## src/rtl/logic_capture_pkg.sv

```systemverilog
// Shared types and constants for the logic_capture engine.
package logic_capture_pkg;

  typedef enum logic [1:0] {
    IDLE  = 2'd0,
    ARMED = 2'd1,
    TRIGD = 2'd2,
    DONE  = 2'd3
  } state_t;

  localparam int unsigned NUM_LEVELS = 8;
  localparam int unsigned LVL_W      = $clog2(NUM_LEVELS);

  typedef logic [LVL_W-1:0] lvl_t;

  // Per-bit trigger type encodings.
  localparam logic LEVEL = 1'b0;
  localparam logic EDGE  = 1'b1;

endpackage

```

## src/rtl/logic_capture_trig_match.sv

```systemverilog
// Single trigger level: every masked bit must meet its level or edge condition.
module trig_match
  import logic_capture_pkg::*;
#(
  parameter int unsigned size = 32
) (
  input  logic [size-1:0] mask,
  input  logic [size-1:0] trig_type,
  input  logic [size-1:0] level,
  input  logic [size-1:0] cur,
  input  logic [size-1:0] prev,
  output logic            match
);

  // AND of per-bit conditions; unmasked bits are don't-care.
  always_comb begin
    match = 1'b1;
    for (int unsigned i = 0; i < size; i++) begin
      if (mask[i]) begin
        if (trig_type[i] == LEVEL) begin
          if (cur[i] != level[i]) match = 1'b0;
        end else if (level[i]) begin
          if (!(!prev[i] && cur[i])) match = 1'b0;
        end else begin
          if (!(prev[i] && !cur[i])) match = 1'b0;
        end
      end
    end
  end

endmodule

```

## src/rtl/logic_capture.sv

```systemverilog
// Logic-analyzer capture engine: divided-rate sampling, 8-level sequential
// trigger, post-trigger count, AXI-Stream sample output.
module logic_capture
  import logic_capture_pkg::*;
#(
  parameter int unsigned size    = 32,
  parameter int unsigned max_div = 32,
  parameter int unsigned saddr_w = 24
) (
  input  logic                       clk,
  input  logic                       reset,
  input  logic [size-1:0]            dinput,
  input  logic [$clog2(max_div)-1:0] ckdiv,
  input  logic                       arm,
  input  logic                       abort,
  input  logic [size-1:0]            trig_level1_mask,
  input  logic [size-1:0]            trig_level1_type,
  input  logic [size-1:0]            trig_level1_level,
  input  logic [size-1:0]            trig_level2_mask,
  input  logic [size-1:0]            trig_level2_type,
  input  logic [size-1:0]            trig_level2_level,
  input  logic [size-1:0]            trig_level3_mask,
  input  logic [size-1:0]            trig_level3_type,
  input  logic [size-1:0]            trig_level3_level,
  input  logic [size-1:0]            trig_level4_mask,
  input  logic [size-1:0]            trig_level4_type,
  input  logic [size-1:0]            trig_level4_level,
  input  logic [size-1:0]            trig_level5_mask,
  input  logic [size-1:0]            trig_level5_type,
  input  logic [size-1:0]            trig_level5_level,
  input  logic [size-1:0]            trig_level6_mask,
  input  logic [size-1:0]            trig_level6_type,
  input  logic [size-1:0]            trig_level6_level,
  input  logic [size-1:0]            trig_level7_mask,
  input  logic [size-1:0]            trig_level7_type,
  input  logic [size-1:0]            trig_level7_level,
  input  logic [size-1:0]            trig_level8_mask,
  input  logic [size-1:0]            trig_level8_type,
  input  logic [size-1:0]            trig_level8_level,
  input  logic [saddr_w-1:0]         post_trigger_count,
  input  logic [saddr_w-1:0]         buffer_size,
  output logic [size-1:0]            tdata,
  output logic                       tvalid,
  input  logic                       tready,
  output logic                       srst,
  output logic                       overrun,
  output logic                       armed,
  output logic                       triggered,
  output logic                       done,
  output logic                       ready,
  output logic [saddr_w-1:0]         trigger_pos
);

  localparam int unsigned DIV_W = $clog2(max_div);

  state_t             state, state_next;
  logic [DIV_W-1:0]   div_cnt;
  logic [saddr_w-1:0] wr_idx;
  logic [saddr_w-1:0] post_cnt;
  lvl_t               lvl, lvl_next;
  logic [size-1:0]    prev_sample;
  logic               first_strobe;

  logic [size-1:0]       trig_mask [NUM_LEVELS];
  logic [size-1:0]       trig_type [NUM_LEVELS];
  logic [size-1:0]       trig_lvl  [NUM_LEVELS];
  logic [NUM_LEVELS-1:0] level_match;
  logic [size-1:0]       prev_eff;

  logic active, rearm, abort_now, post_full, running, strobe, capture;
  logic last_level, fire, advance;

  assign trig_mask[0] = trig_level1_mask;
  assign trig_mask[1] = trig_level2_mask;
  assign trig_mask[2] = trig_level3_mask;
  assign trig_mask[3] = trig_level4_mask;
  assign trig_mask[4] = trig_level5_mask;
  assign trig_mask[5] = trig_level6_mask;
  assign trig_mask[6] = trig_level7_mask;
  assign trig_mask[7] = trig_level8_mask;
  assign trig_type[0] = trig_level1_type;
  assign trig_type[1] = trig_level2_type;
  assign trig_type[2] = trig_level3_type;
  assign trig_type[3] = trig_level4_type;
  assign trig_type[4] = trig_level5_type;
  assign trig_type[5] = trig_level6_type;
  assign trig_type[6] = trig_level7_type;
  assign trig_type[7] = trig_level8_type;
  assign trig_lvl[0]  = trig_level1_level;
  assign trig_lvl[1]  = trig_level2_level;
  assign trig_lvl[2]  = trig_level3_level;
  assign trig_lvl[3]  = trig_level4_level;
  assign trig_lvl[4]  = trig_level5_level;
  assign trig_lvl[5]  = trig_level6_level;
  assign trig_lvl[6]  = trig_level7_level;
  assign trig_lvl[7]  = trig_level8_level;

  // The first strobe after arm compares against itself so no edge is seen.
  assign prev_eff = first_strobe ? dinput : prev_sample;

  for (genvar g = 0; g < NUM_LEVELS; g++) begin : g_match
    trig_match #(.size(size)) u_match (
      .mask      (trig_mask[g]),
      .trig_type (trig_type[g]),
      .level     (trig_lvl[g]),
      .cur       (dinput),
      .prev      (prev_eff),
      .match     (level_match[g])
    );
  end

  assign active    = (state == ARMED) || (state == TRIGD);
  assign rearm     = arm && ((state == IDLE) || (state == DONE));
  assign abort_now = abort && active;
  assign post_full = (post_cnt == post_trigger_count);
  // Once the post-trigger quota is met, strobing stops while the final
  // sample drains through the handshake.
  assign running   = (state == ARMED) || ((state == TRIGD) && !post_full);
  assign strobe    = running && !abort && (div_cnt == ckdiv);
  assign capture   = strobe && (!tvalid || tready);

  assign lvl_next   = lvl + 1'b1;
  assign last_level = (lvl == lvl_t'(NUM_LEVELS - 1)) || (trig_mask[lvl_next] == '0);
  assign fire       = capture && (state == ARMED) && level_match[lvl] && last_level;
  assign advance    = capture && (state == ARMED) && level_match[lvl] && !last_level;

  assign ready     = (state == IDLE) || (state == DONE);
  assign armed     = (state == ARMED);
  assign triggered = (state == TRIGD);
  assign done      = (state == DONE);

  // State register.
  always_ff @(posedge clk) begin
    if (reset) state <= IDLE;
    else       state <= state_next;
  end

  // Next-state logic; abort outranks arm and trigger.
  always_comb begin
    state_next = state;
    unique case (state)
      IDLE, DONE: if (arm) state_next = ARMED;
      ARMED: begin
        if (abort)     state_next = IDLE;
        else if (fire) state_next = TRIGD;
      end
      TRIGD: begin
        if (abort)                               state_next = IDLE;
        else if (post_full && (!tvalid || tready)) state_next = DONE;
      end
      default: state_next = IDLE;
    endcase
  end

  // Sample datapath: divider, capture, handshake, indices and trigger level.
  always_ff @(posedge clk) begin
    if (reset) begin
      div_cnt      <= '0;
      wr_idx       <= '0;
      post_cnt     <= '0;
      lvl          <= '0;
      prev_sample  <= '0;
      first_strobe <= 1'b1;
      tdata        <= '0;
      tvalid       <= 1'b0;
      srst         <= 1'b0;
      overrun      <= 1'b0;
      trigger_pos  <= '0;
    end else begin
      srst <= 1'b0;
      if (tvalid && tready) tvalid <= 1'b0;
      if (rearm) begin
        srst         <= 1'b1;
        overrun      <= 1'b0;
        trigger_pos  <= '0;
        wr_idx       <= '0;
        post_cnt     <= '0;
        lvl          <= '0;
        div_cnt      <= '0;
        first_strobe <= 1'b1;
      end else if (abort_now) begin
        tvalid  <= 1'b0;
        div_cnt <= '0;
      end else begin
        if (running) div_cnt <= strobe ? '0 : div_cnt + 1'b1;
        if (strobe) begin
          prev_sample  <= dinput;
          first_strobe <= 1'b0;
          if (tvalid && !tready) overrun <= 1'b1;
        end
        if (capture) begin
          tdata  <= dinput;
          tvalid <= 1'b1;
          wr_idx <= (wr_idx >= buffer_size - 1'b1) ? '0 : wr_idx + 1'b1;
          if (state == TRIGD) post_cnt <= post_cnt + 1'b1;
        end
        if (fire) begin
          trigger_pos <= wr_idx;
          post_cnt    <= '0;
        end else if (advance) begin
          lvl <= lvl_next;
        end
      end
    end
  end

endmodule

```

## config.mk

```make
export PLATFORM = asap7
export DESIGN_NAME = logic_capture
export DESIGN_NICKNAME = d
export VERILOG_FILES = /design/src/rtl/logic_capture_pkg.sv /design/src/rtl/logic_capture_trig_match.sv /design/src/rtl/logic_capture.sv
export SDC_FILE = /design/constraint.sdc
export NUM_CORES = 1
export LEC_CHECK = 0
export BUFFER_PORTS_ARGS = -buffer_cell BUFx2_ASAP7_75t_R
export CAP_MARGIN = 20
export CORE_AREA = 1 1 30.6 30.8
export CORNER = TC
export CTS_CLUSTER_DIAMETER = 30
export DETAILED_ROUTE_END_ITERATION = 7
export DIE_AREA = 0 0 31.6 31.8
export GPL_ROUTABILITY_DRIVEN = 0
export PLACE_DENSITY = 0.65
export SLEW_MARGIN = 25
export SYNTH_ARGS = -nofsm -noshare
export SYNTH_HDL_FRONTEND = slang
export SYNTH_SLANG_ARGS = --single-unit
```

## constraint.sdc

```tcl
# times in ps, capacitances in fF
create_clock -name clk -period 660 [get_ports clk]
set_input_delay 132 -clock clk [delete_from_list [all_inputs] [get_ports clk]]
set_output_delay 132 -clock clk [all_outputs]
set_load 2 [all_outputs]
```

## Word level (Yosys, flattened, before mapping)

Index checks and enable logic that the tools add are counted.

- Register bits after elaboration: 150
- Output and inout bits: 63
- Word-level logic and storage cells: 2,000

- $add $sub $neg: 5
- Order comparisons: 3
- Equality and inequality tests: 265
- Multiplexer cells: 1,544
- Bitwise operators: 4
- Reduce and logical (&&, ||, !) cells: 167

Operator list:

| cell | count |
|---|---|
| $mux 1 | 1,528 |
| $ne 1x1->1 | 256 |
| $bmux 32 s3 | 1 |
| $mux 24 | 4 |
| $mux 32 | 3 |
| $logic_and 1x1->1 | 77 |
| $logic_not 1->1 | 69 |
| $add 24x1->24 const B | 2 |
| $logic_not 32->1 | 1 |
| $eq 24x24->1 | 1 |
| $ge 24x24->1 | 1 |
| $sub 24x1->24 const B | 1 |
| $reduce_and 3->1 | 6 |
| $mux 2 | 5 |
| $ne 3x2->1 const B | 2 |
| $pmux 2 s3 | 1 |
| $reduce_and 2->1 | 3 |
| $add 5x1->5 const B | 1 |
| $eq 5x5->1 | 1 |
| $logic_or 1x1->1 | 5 |
| $mux 5 | 1 |
| $eq 2x2->1 const B | 2 |
| $ge 4x4->1 const B | 1 |
| $lt 3x4->1 const B | 1 |
| 11 further kinds | 15 |

## Depth between registers and ports, before layout

Gate-level depths: netlist of the first run.

- Word-level depth: 138
- Mapped depth: 16
- Depth with buffers taken out: 10

## Hierarchy

Synthesis of the first run repeated with hierarchy kept, for this count alone.

- Cells, all modules: 2,018
- Area total of the unflattened synthesis: 264.306 um^2

By module, submodules not included:

| module | instances | cells an instance | area an instance (um^2) |
|---|---|---|---|
| logic_capture | 1 | 1,086 | 136.046 |
| trig_match at g_match[0].u_match ... | 7 | 117 | 15.994 |
| trig_match at g_match[4].u_match | 1 | 113 | 16.300 |

## Worst setup path before layout of the first run

No wires, ideal clock.

- Kind: in2reg
- Start point: input port buffer_size[7]
- End point: register wr_idx[10]
- Library setup time: 5.7 ps
- Arrival: 542.0 ps
- Required time: 654.3 ps
- Slack: 112.3 ps
- Stages on the path: 12
- Buffers on the path: 2
- Cell sequence: OR5x1 > OR4x1 > BUFx3 > OR4x1 > AND2x2 > OR4x1 > AND5x1 > OR4x1 > AO21x1 > AO32x2 > BUFx6f > OA21x2

- Cells in the longest elaborated chain, start to end: 3

Ends and longest elaborated chain:

| item | line | source |
|---|---|---|
| from (decl) | logic_capture.sv:41 | `input logic [saddr_w-1:0] buffer_size,` |
| $sub 24x1->24 | logic_capture.sv:194 | `wr_idx <= (wr_idx >= buffer_size - 1'b1) ? '0 : wr_idx + 1'b1;` |
| $ge 24x24->1 | logic_capture.sv:194 |  |
| $mux 24 | logic_capture.sv:194 |  |
| to (signal assigned) | logic_capture.sv:194 |  |
| to (decl) | logic_capture.sv:58 | `logic [saddr_w-1:0] wr_idx;` |

Every way passes these cells.
A chain may end at the register's enable or synchronous reset.

## Final worst setup path of the first run

- Start point: register first_strobe
- End point: register trigger_pos[15]

- Cells in the longest elaborated chain, start to end: 136
- Elaborated cells between the ends (all ways): 1,616
- Those cells by class: 1517 x mux; 99 x reduce/logical

Ends and longest elaborated chain:

| item | line | source |
|---|---|---|
| from (decl) | logic_capture.sv:62 | `logic first_strobe;` |
| from (signal assigned) | logic_capture.sv:163 | `first_strobe <= 1'b1;` |
| from (signal assigned) | logic_capture.sv:180 | `first_strobe <= 1'b1;` |
| from (signal assigned) | logic_capture.sv:188 | `first_strobe <= 1'b0;` |
| $mux 32 * | logic_capture.sv:99 | `assign prev_eff = first_strobe ? dinput : prev_sample;` |
| $logic_not 1->1 | logic_capture_trig_match.sv:23 | `if (!(!prev[i] && cur[i])) match = 1'b0;` |
| $logic_and 1x1->1 | logic_capture_trig_match.sv:23 |  |
| $mux 1 | logic_capture_trig_match.sv:23 |  |
| $mux 1 | logic_capture_trig_match.sv:22 | `end else if (level[i]) begin` |
| $mux 1 | logic_capture_trig_match.sv:20 | `if (trig_type[i] == LEVEL) begin` |
| $mux 1 | logic_capture_trig_match.sv:19 | `if (mask[i]) begin` |
| $mux 1 (on tied branches) | logic_capture_trig_match.sv:25, logic_capture_trig_match.sv:23 |  |
| [... 119 more ...] | n/a |  |
| $mux 1 (on tied branches) | logic_capture_trig_match.sv:25, logic_capture_trig_match.sv:23 |  |
| $mux 1 | logic_capture_trig_match.sv:22 |  |
| $mux 1 | logic_capture_trig_match.sv:20 |  |
| $mux 1 | logic_capture_trig_match.sv:19 |  |
| $bmux 1 s3 * | logic_capture.sv:124 | `assign fire = capture && (state == ARMED) && level_match[lvl] && last_level;` |
| $mux 1 (implied by the code) * | logic_capture.sv:124 |  |
| $logic_and 1x1->1 * (2 in a row) | logic_capture.sv:124 |  |
| $reduce_and 2->1 (no line) * | n/a |  |
| to (signal assigned) | logic_capture.sv:198 | `trigger_pos <= wr_idx;` |
| to (decl) | logic_capture.sv:51 | `output logic [saddr_w-1:0] trigger_pos` |

Every way passes the cells marked *; elsewhere a longest branch is shown, timed or not. The select of a mux whose other input is x is not followed.

==> metrics, run 1 <==
Clock Root Buffer BUFx8; setup TNS 0 ps; IO Pins roughly 920; # hold bufs at CTS 0; final setup violating endpoints 0; drt total wl ~17 mm; CP cell instances BUFx6f -> NAND2x1 -> AO21x1 -> OA211x2 -> OR4x1 -> OR4x1 -> OR5x1 -> AND4x1 -> OR4x1 -> BUFx6f -> NAND2x1 -> OA211x2; required time of the critical path 727 ps; vias in the first global route roughly 26,000; crit-path leading delay family simple AND/OR/NAND/NOR gates; Tmin final around 660 ps; Compound-Gate Fraction of Synth Area 37.4%; CTS tree built; 1st-pass router iterations 5; fill cell count 4,771; fraction of the mapped netlist area in adder cells 0.152%; sequential fraction of the synthesis area 16.9%; Critical Path Start Type register; setup bufs post-CTS 0; largest stage delay on the critical path 79 ps; Diodes inserted 0; pin count of the biggest net entering global routing 62; commonest non-fill, non-tap cell in the layout BUFx2; Post-DRT Antenna Nets 0; total of max-cap violations 0; wire per inst 5.00 um; Max Freq 1.52 GHz; flops & latches, synth 150; Pins Over Slew Limit 0; Area after DPL 325 sq um; Area growth syn-to-layout 28.9%; # rows 110; Design Area, Final 333 sq um; Ys Warns 1; Distinct cells, synth 37; htree depth 4; VDD IR max 1980 uV; Worst Tran Pin Value 172 ps; Starting DRT DRC Count 755; Total Power just under 1 mW; Avg Inst Size Synth ~0.11 sq um; Tcrit/Tclk final between 90% and 100%; Worst-Skew Late Latency about 90 ps; Buffers on Ports 920; proportion of layout cells with a drive suffix above 1 55.6%; M3 routed WL about 7 mm; Synth Flop Type DFFHQNx1; syn_nets 3,244; Die W 31.6 um; CP Capture Type register; mapped cell area 258 sq um; RSZ-0062 raised after global routing no; run status complete, no violations; Remaining Overflow, GRT 0; largest family of logic cells by synthesized area compound AO/OA/AOI/OAI gates; crit-path max FO 32; Hold WC Path Type reg -> reg; CTS clk-pin slew, worst paths 15 ps; Sink Count 150; Final Hold Vio Count 0; die height 31.8 um; hold slack 54.7 ps; Clock Path Buffers 2; Global Route Usage Sum about 20%; relative slew slack 46.2%; via count 31,760; Buf+Inv Stages, Crit Path 2; Core Area 877 sq um; CP most frequent cell OR4x1; M2 WL a little over 5 mm; Initial Utilization 29.5%; Worst EP arrival 723 ps; kind of critical path reg -> reg; die area 0.00100 sq mm; max layer used M7; async set or reset register ratio after synthesis 0%; slowest CP cell DFFHQNx2; most frequent cells in the layout 921 x BUFx2, 367 x NAND2x1, 363 x AO21x1; M4 wire len 3.30 mm; via-per-instance ratio 9.09; clock skew 15.2 ps; final net count 4,064; Mapped Cells 2,386; total CTS buffers 17; power per cell area 2970 mW/mm^2; drt drc 0; global-route wire length before repair 21.9 mm; Final HPWL DP 15.1 mm; P_leak approximately 300 nW; xor/xnor cell area share of the yosys netlist between 4 and 5%; post-cts resize count 0; simple-gate share of the synthesized area 34.1%
cells in the mapped netlist, types with 3 or more instances:
cell	count	area [sq um]
BUFx4f	5	0.583
BUFx3	15	1.31
AND3x1	40	3.50
OA211x2	226	26.4
AO22x1	9	1.18
AOI21x1	4	0.467
AO221x1	7	1.02
XOR2x2	36	5.77
OAI21x1	24	2.80
NOR3x1	4	0.642
NOR2x1	17	1.49
AND4x1	12	1.22
BUFx6f	6	0.875
AO21x1	364	31.8
OA21x2	214	21.8
INVx1	105	4.59
DFFHQNx1	150	43.7
BUFx2	137	9.99
NAND2x1	367	32.1
OR4x1	95	9.70
AND2x2	25	2.19
AO33x2	60	8.75
OR3x1	163	14.3
OR5x1	60	7.00
AO32x1	4	0.467
XNOR2x2	39	6.25
AND5x1	5	0.583
OR2x2	178	15.6
MAJx2	3	0.394
power breakdown:
group | total [mW] | switching (mW) | leakage, nW | internal, mW
sequential | 0.281 | 0.00416 | 32.9 | 0.276
combinational | 0.348 | 0.170 | 256 | 0.178
clock | 0.361 | 0.143 | 11.4 | 0.218
total | 0.990 | 0.317 | 300 | 0.673
worst register-to-register path, stage delays in order (launching register included):
cell and delay, ps:
DFFHQNx2 79, BUFx6f 39, NAND2x1 102, AO21x1 39, OA211x2 39, OR4x1 48
OR4x1 46, OR5x1 49, AND4x1 29, OR4x1 64, BUFx6f 46, NAND2x1 27
OA211x2 28
final cells by class:
class	instances	area (sq um)	share of cell area (%)
Clock buffer	23	6.55	1.96
Sequential cell	150	43.8	13.1
Tap cell	276	8.05	2.42
Multi-Input combinational cell	1967	197	59.2
Timing Repair Buffer	964	71.3	21.4
Clock inverter	9	1.53	0.459
Inverter	106	4.71	1.41
registers in the layout (all words and copies together) (netlist names):
| name | cells |
|---|---|
| overrun | 1 |
| post_cnt | 24 |
| wr_idx | 24 |
| srst | 1 |
| trigger_pos | 24 |
| state | 2 |
| first_strobe | 1 |
| tdata | 32 |
| tvalid | 1 |
| div_cnt | 5 |
| prev_sample | 32 |
| lvl | 3 |
stage by stage:
stage / cells / util (%) / setup WS, ps
2_1_floorplan: 2386 / - / 112
6_report: 3495 / 38.0 / 3.91
4_1_cts: 3495 / 38.0 / 49.5
3_5_place_dp: 3463 / 37.1 / 12.6
5_1_grt: 3495 / 38.0 / 4.26
3_3_place_gp: 3463 / 37.1 / 17.0
kinds of logic (layout without fill, tap and decap cells):
| logic type | after synthesis | count (layout) |
|---|---|---|
| AOI/OAI and AO/OA | 923 | 923 |
| xor gates and xnor gates | 75 | 75 |
| adders and majority gates | 3 | 3 |
| buffers and inverters | 269 | 1102 |
| DFF | 150 | 150 |
| and+or+nand+nor | 966 | 966 |
per-layer routing:
metal / up-vias / global-route usage [%]
M5: 36 / 11.9
M3: 3571 / 35.5
M7: - / 0.167
M2: 16855 / 37.3
M6: 6 / 0.0922
M1: 10536 / -
M4: 756 / 14.2
path summary, 6_finish.rpt:
path	startpoint	to	slack [ps]	cells after the start
max reg2reg	first_strobe$_SDFFE_PP1P_	trigger_pos[15]$_SDFFE_PP0P_	4	12
max	first_strobe$_SDFFE_PP1P_	trigger_pos[15]$_SDFFE_PP0P_	4	12
min reg2reg	overrun$_SDFFE_PP0P_	overrun$_SDFFE_PP0P_	55	1
min	overrun$_SDFFE_PP0P_	overrun$_SDFFE_PP0P_	55	1
Note: power is estimated with default switching activity, not from simulation.
==> run 2: changes to the inputs <==
- RECOVER_POWER: default -> 50
==> metrics, run 2 (same netlist as run 1, synthesis figures left out) <==
worst hold start overrun$_SDFFE_PP0P_ (unchanged); post-cts resize count 0 (unchanged); CP cell instances BUFx6f -> NAND2x1 -> AO21x1 -> OA211x2 -> OR4x1 -> OR4x1 -> OR5x1 -> AND4x1 -> OR4x1 -> BUFx6f -> NAND2x1 -> OA211x2 (unchanged); # rows 110 (unchanged); # hold bufs at CTS 0 (unchanged); Clock Root Buffer BUFx8 (unchanged); 1st-pass router iterations 5 (unchanged); commonest non-fill, non-tap cell in the layout BUFx2 (unchanged); Worst-Skew Late Latency 92 ps (was 93 ps); CP most frequent cell OR4x1 (unchanged); Global Route Usage Sum 19.9% (unchanged); setup bufs post-CTS 0 (unchanged); Initial Utilization 29.5% (unchanged); Reg-to-Reg Start first_strobe$_SDFFE_PP1P_ (unchanged); Starting DRT DRC Count 768 (was 755); Post-DRT Antenna Nets 0 (unchanged); Die W 31.6 um (unchanged); Clock Path Buffers 2 (unchanged); Critical Path Start Type register (unchanged); Regs by FF count prev_sample (32), tdata (32) (unchanged); drt total wl 17.5 mm (about the same); clock skew 14.9 ps (was 15.2 ps); crit-path max FO 32 (unchanged); drt drc 0 (unchanged); Worst Tran Pin Value 330 ps (was 172 ps); CTS clk-pin slew, worst paths 15 ps (about the same); M2 WL 5.17 mm (about the same); Diodes inserted 0 (unchanged); r2r worst-path depth 12 (unchanged); final setup margin -1.94 ps (was 3.91 ps); largest stage delay on the critical path 79 ps (about the same); htree depth 4 (unchanged); IO Pins 921 (unchanged); CP Capture Type register (unchanged); proportion of layout cells with a drive suffix above 1 55.6% (about the same); fin util 38.0% (about the same); M4 wire len 3.30 mm (about the same); kind of critical path reg -> reg (unchanged); P_leak 300 nW (about the same); r2r setup slk -2 ps (was 4 ps); fill cell count 4,770 (was 4,771); Area growth syn-to-layout 28.9% (about the same); Tmin final 662 ps (was 656 ps); Max Freq 1.51 GHz (was 1.52 GHz); slowest CP cell DFFHQNx2 (unchanged); required time of the critical path 727 ps (about the same); grt peak-use layer M2 (unchanged); total of max-cap violations 0 (unchanged); Worst EP arrival 729 ps (was 723 ps); GRT M4 Usage 14.2% (unchanged); Buffers on Ports 920 (unchanged); VDD IR max 1980 uV (about the same); Hold Path Depth 1 (unchanged); final net count 4,064 (unchanged); Core Area 877 sq um (unchanged); die height 31.8 um (unchanged); vias in the first global route 26,400 (unchanged); RR Endpoint trigger_pos[15]$_SDFFE_PP0P_ (unchanged); global-route wire length before repair 21.9 mm (unchanged); pin count of the biggest net entering global routing 62 (unchanged); grt M3 use 35.5% (unchanged); Final Hold Vio Count 0 (unchanged); failing checks slew limit, setup timing; Hold WC Path Type reg -> reg (unchanged); total CTS buffers 17 (unchanged); die area 0.00100 sq mm (unchanged); Tcrit/Tclk final 100% (was 99.4%); run status complete, but fails checks (was complete, no violations); via count 31,678 (was 31,760); RSZ-0062 raised after global routing no (unchanged); final setup violating endpoints 3 (was 0); GR Layer Usage M2 37.3% (unchanged); endpoint of the worst hold path overrun$_SDFFE_PP0P_ (unchanged); power per cell area 2970 mW/mm^2 (about the same); M3 routed WL 7.17 mm (was 7.15 mm); Final HPWL DP 15.1 mm (unchanged); Remaining Overflow, GRT 0 (unchanged); via-per-instance ratio 9.06 (was 9.09); CTS tree built (unchanged); relative slew slack -3.06% (was 46.2%); Pins Over Slew Limit 47 (was 0); Sink Count 150 (unchanged); most frequent cells in the layout 922 x BUFx2, 367 x NAND2x1, 364 x AO21x1 (was 921 x BUFx2, 367 x NAND2x1, 363 x AO21x1); Total Power 990 uW (about the same); wire per inst 5.00 um (about the same)
==> run 2: changes by cell type in the layout (fill, tap and decap cells not counted) <==
cell	previous run	this run
AO21x1	363	364
BUFx2	921	922
AO21x2	1	0
BUFx6f	6	5
==> run 2: stage by stage <==
step	instances	instance area (sq um)	hold WS [ps]	setup TNS, ps	setup slack (ps)
detailed placement	3463	325	54.0	0	12.6
finish	3495	333	54.7	-2.77	-1.94
floorplan	2386	258	51.9	0	112
global placement	3463	325	54.0	0	17.0
CTS	3495	333	54.9	0	49.5
global route	3495	333	56.2	0	4.26
==> run 2: worst max-delay path, delay by kind of cell (launching register included) <==
kind	cells	cell delay, ps
flops	1	79
simple gates	7	320
buf+inv	2	80
compound gates	3	103
==> run 2: area by class of cell <==
type | instances | area [sq um] | area share [%]
clock buffers | 23 | 6.55 | 1.97
clock inverters | 9 | 1.53 | 0.460
inverters | 106 | 4.71 | 1.41
multi-input cells | 1967 | 197 | 59.2
flip-flops and latches | 150 | 43.8 | 13.1
well taps | 276 | 8.05 | 2.42
repair buffers | 964 | 71.2 | 21.4
==> run 2: report_power, final <==
group	total [mW]	switching [mW]	internal (mW)
sequential	0.281	0.00417	0.276
clock	0.362	0.143	0.218
combinational	0.348	0.170	0.178
==> run 2: worst max-delay path by stage <==
stage	slack, ps	cells past startpoint	end	from
global route	4	12	trigger_pos[15]$_SDFFE_PP0P_	first_strobe$_SDFFE_PP1P_
CTS	50	12	trigger_pos[15]$_SDFFE_PP0P_	first_strobe$_SDFFE_PP1P_
floorplan	112	12	wr_idx[10]$_SDFFE_PP0P_	buffer_size[7]
finish	-2	12	trigger_pos[15]$_SDFFE_PP0P_	first_strobe$_SDFFE_PP1P_
detailed placement	13	11	wr_idx[4]$_SDFFE_PP0P_	buffer_size[2]
global placement	17	11	wr_idx[4]$_SDFFE_PP0P_	buffer_size[2]
==> run 2: layer usage <==
metal,up-vias,part of all wire [%]
M7,-,0.13
M4,764,19
M5,40,10
M1,10536,-
M2,16837,30
M6,8,0.17
M3,3493,41
==> run 3: changes to the inputs <==
- REMOVE_ABC_BUFFERS: default -> 1
==> metrics, run 3 (same netlist as run 1, synthesis figures left out) <==
run status complete, but fails checks (unchanged); failing checks slew limit (was slew limit, setup timing); kind of critical path reg -> reg (unchanged); via count 31,646 (was 31,678); power per cell area 3040 mW/mm^2 (was 2970 mW/mm^2); Pins Over Slew Limit 69 (was 47); total of max-cap violations 0 (unchanged); Worst EP arrival 723 ps (was 729 ps); Diodes inserted 0 (unchanged); CTS tree built (unchanged); die area 0.00100 sq mm (unchanged); Reg-to-Reg Start first_strobe$_SDFFE_PP1P_ (unchanged); setup bufs post-CTS 0 (unchanged); pin count of the biggest net entering global routing 69 (was 62); Sw Share 32.1% (was 32.0%); Comb power frac 34.7% (was 35.2%); Total Power 1.01 mW (was 990 uW); die height 31.8 um (unchanged); Post-DRT Antenna Nets 0 (unchanged); # rows 110 (unchanged); proportion of layout cells with a drive suffix above 1 55.4% (was 55.6%); fin util 37.9% (was 38.0%); Reg area 43.8 sq um (unchanged); footprint of the multi-input gates 197 sq um (unchanged); Initial Utilization 29.5% (unchanged); Starting DRT DRC Count 709 (was 768); Clock Path Buffers 2 (unchanged); drt total wl 17.3 mm (was 17.5 mm); Critical Path Start Type register (unchanged); 1st-pass router iterations 7 (was 5); RSZ-0062 raised after global routing no (unchanged); wire per inst 4.96 um (was 5.00 um); Regs by FF count prev_sample (32), tdata (32) (unchanged); CP Capture Type register (unchanged); final setup violating endpoints 0 (was 3); CTS clk-pin slew, worst paths 15 ps (about the same); fill cell count 4,750 (was 4,770); relative slew slack -20.8% (was -3.06%); Final Hold Vio Count 0 (unchanged); CP startpoint first_strobe$_SDFFE_PP1P_ (unchanged); P_leak 299 nW (was 300 nW); Seq pwr share 27.8% (was 28.3%); drt drc 0 (unchanged); Area growth syn-to-layout 28.7% (was 28.9%); Final HPWL DP 14.9 mm (was 15.1 mm); total CTS buffers 17 (unchanged); Pint 686 uW (was 673 uW); Max Freq 1.56 GHz (was 1.51 GHz); IO Pins 921 (unchanged); htree depth 4 (unchanged); NetSw 325 uW (was 317 uW); Hold WC Path Type reg -> reg (unchanged); Clock Root Buffer BUFx8 (unchanged); # hold bufs at CTS 0 (unchanged); Tmin final 643 ps (was 662 ps); Global Route Usage Sum 19.7% (was 19.9%); required time of the critical path 740 ps (was 727 ps); Remaining Overflow, GRT 0 (unchanged); via-per-instance ratio 9.08 (was 9.06); Die W 31.6 um (unchanged); final net count 4,055 (was 4,064); most frequent cells in the layout 925 x BUFx2, 367 x NAND2x1, 363 x AO21x1 (was 922 x BUFx2, 367 x NAND2x1, 364 x AO21x1); Core Area 877 sq um (unchanged); global-route wire length before repair 21.7 mm (was 21.9 mm); setup TNS 0 ps (was -2.77 ps); VDD IR max 2110 uV (was 1980 uV); vias in the first global route 26,643 (was 26,400); clock skew 13.4 ps (was 14.9 ps); crit-path max FO 33 (was 32); Clock Power Share 37.5% (was 36.5%); post-cts resize count 0 (unchanged); worst hold start overrun$_SDFFE_PP0P_ (unchanged); Worst-Skew Late Latency 90 ps (was 92 ps); Tcrit/Tclk final 97.4% (was 100%); Sink Count 150 (unchanged); Buffers on Ports 920 (unchanged); commonest non-fill, non-tap cell in the layout BUFx2 (unchanged); Worst Tran Pin Value 387 ps (was 330 ps)
==> run 3: final cells by class <==
| type | count | area share, % |
|---|---|---|
| Multi-Input combinational cell | 1967 | 59.3 |
| Clock buffer | 23 | 2.07 |
| Inverter | 106 | 1.42 |
| Clock inverter | 8 | 0.329 |
| Sequential cell | 150 | 13.2 |
| Timing Repair Buffer | 955 | 21.3 |
| Tap cell | 276 | 2.42 |
==> run 3: path summary, 6_finish.rpt <==
kind	end	cells after the start	slack [ps]
worst max-delay path	state[0]$_SDFFE_PP0P_	12	17
worst min-delay path	overrun$_SDFFE_PP0P_	1	54
worst max register to register	state[0]$_SDFFE_PP0P_	12	17
worst min register to register	overrun$_SDFFE_PP0P_	1	54
==> run 3: critical path: stages (launching register included) <==
cell and delay [ps]:
DFFHQNx2 67, BUFx3 51, NAND2x1 58, AO21x1 34
OA211x2 36, OR4x1 53, OR4x1 46, OR5x1 50
AND4x1 30, OR4x1 52, BUFx3 50, OA211x2 62
OA21x2 19
==> run 3: metrics by stage <==
step	hold WS, ps	instances	worst slack (ps)	cell area (sq um)
after floorplan	51.9	2223	-316	246
after global placement	53.7	3452	14.4	324
after detailed placement	54.0	3452	15.0	324
after CTS	49.5	3483	31.2	332
after global routing	54.8	3485	2.68	333
final	54.0	3485	17.2	333
==> run 3: power by group through the flow <==
stage	clock (mW)	combinational (mW)	sequential (mW)
6_report	0.379	0.351	0.281
3_3_place_gp	0	0.340	0.289
3_5_place_dp	0	0.342	0.289
2_1_floorplan	0	0.157	0.289
4_1_cts	0.379	0.343	0.281
5_1_grt	0.388	0.357	0.281
==> run 3: layer usage <==
metal  track usage, %  wire, um
M2               37.8      5170
M3               34.5      6980
M4               14.1      3360
M5               11.3      1690
M6              0.307        39
M7              0.439        42
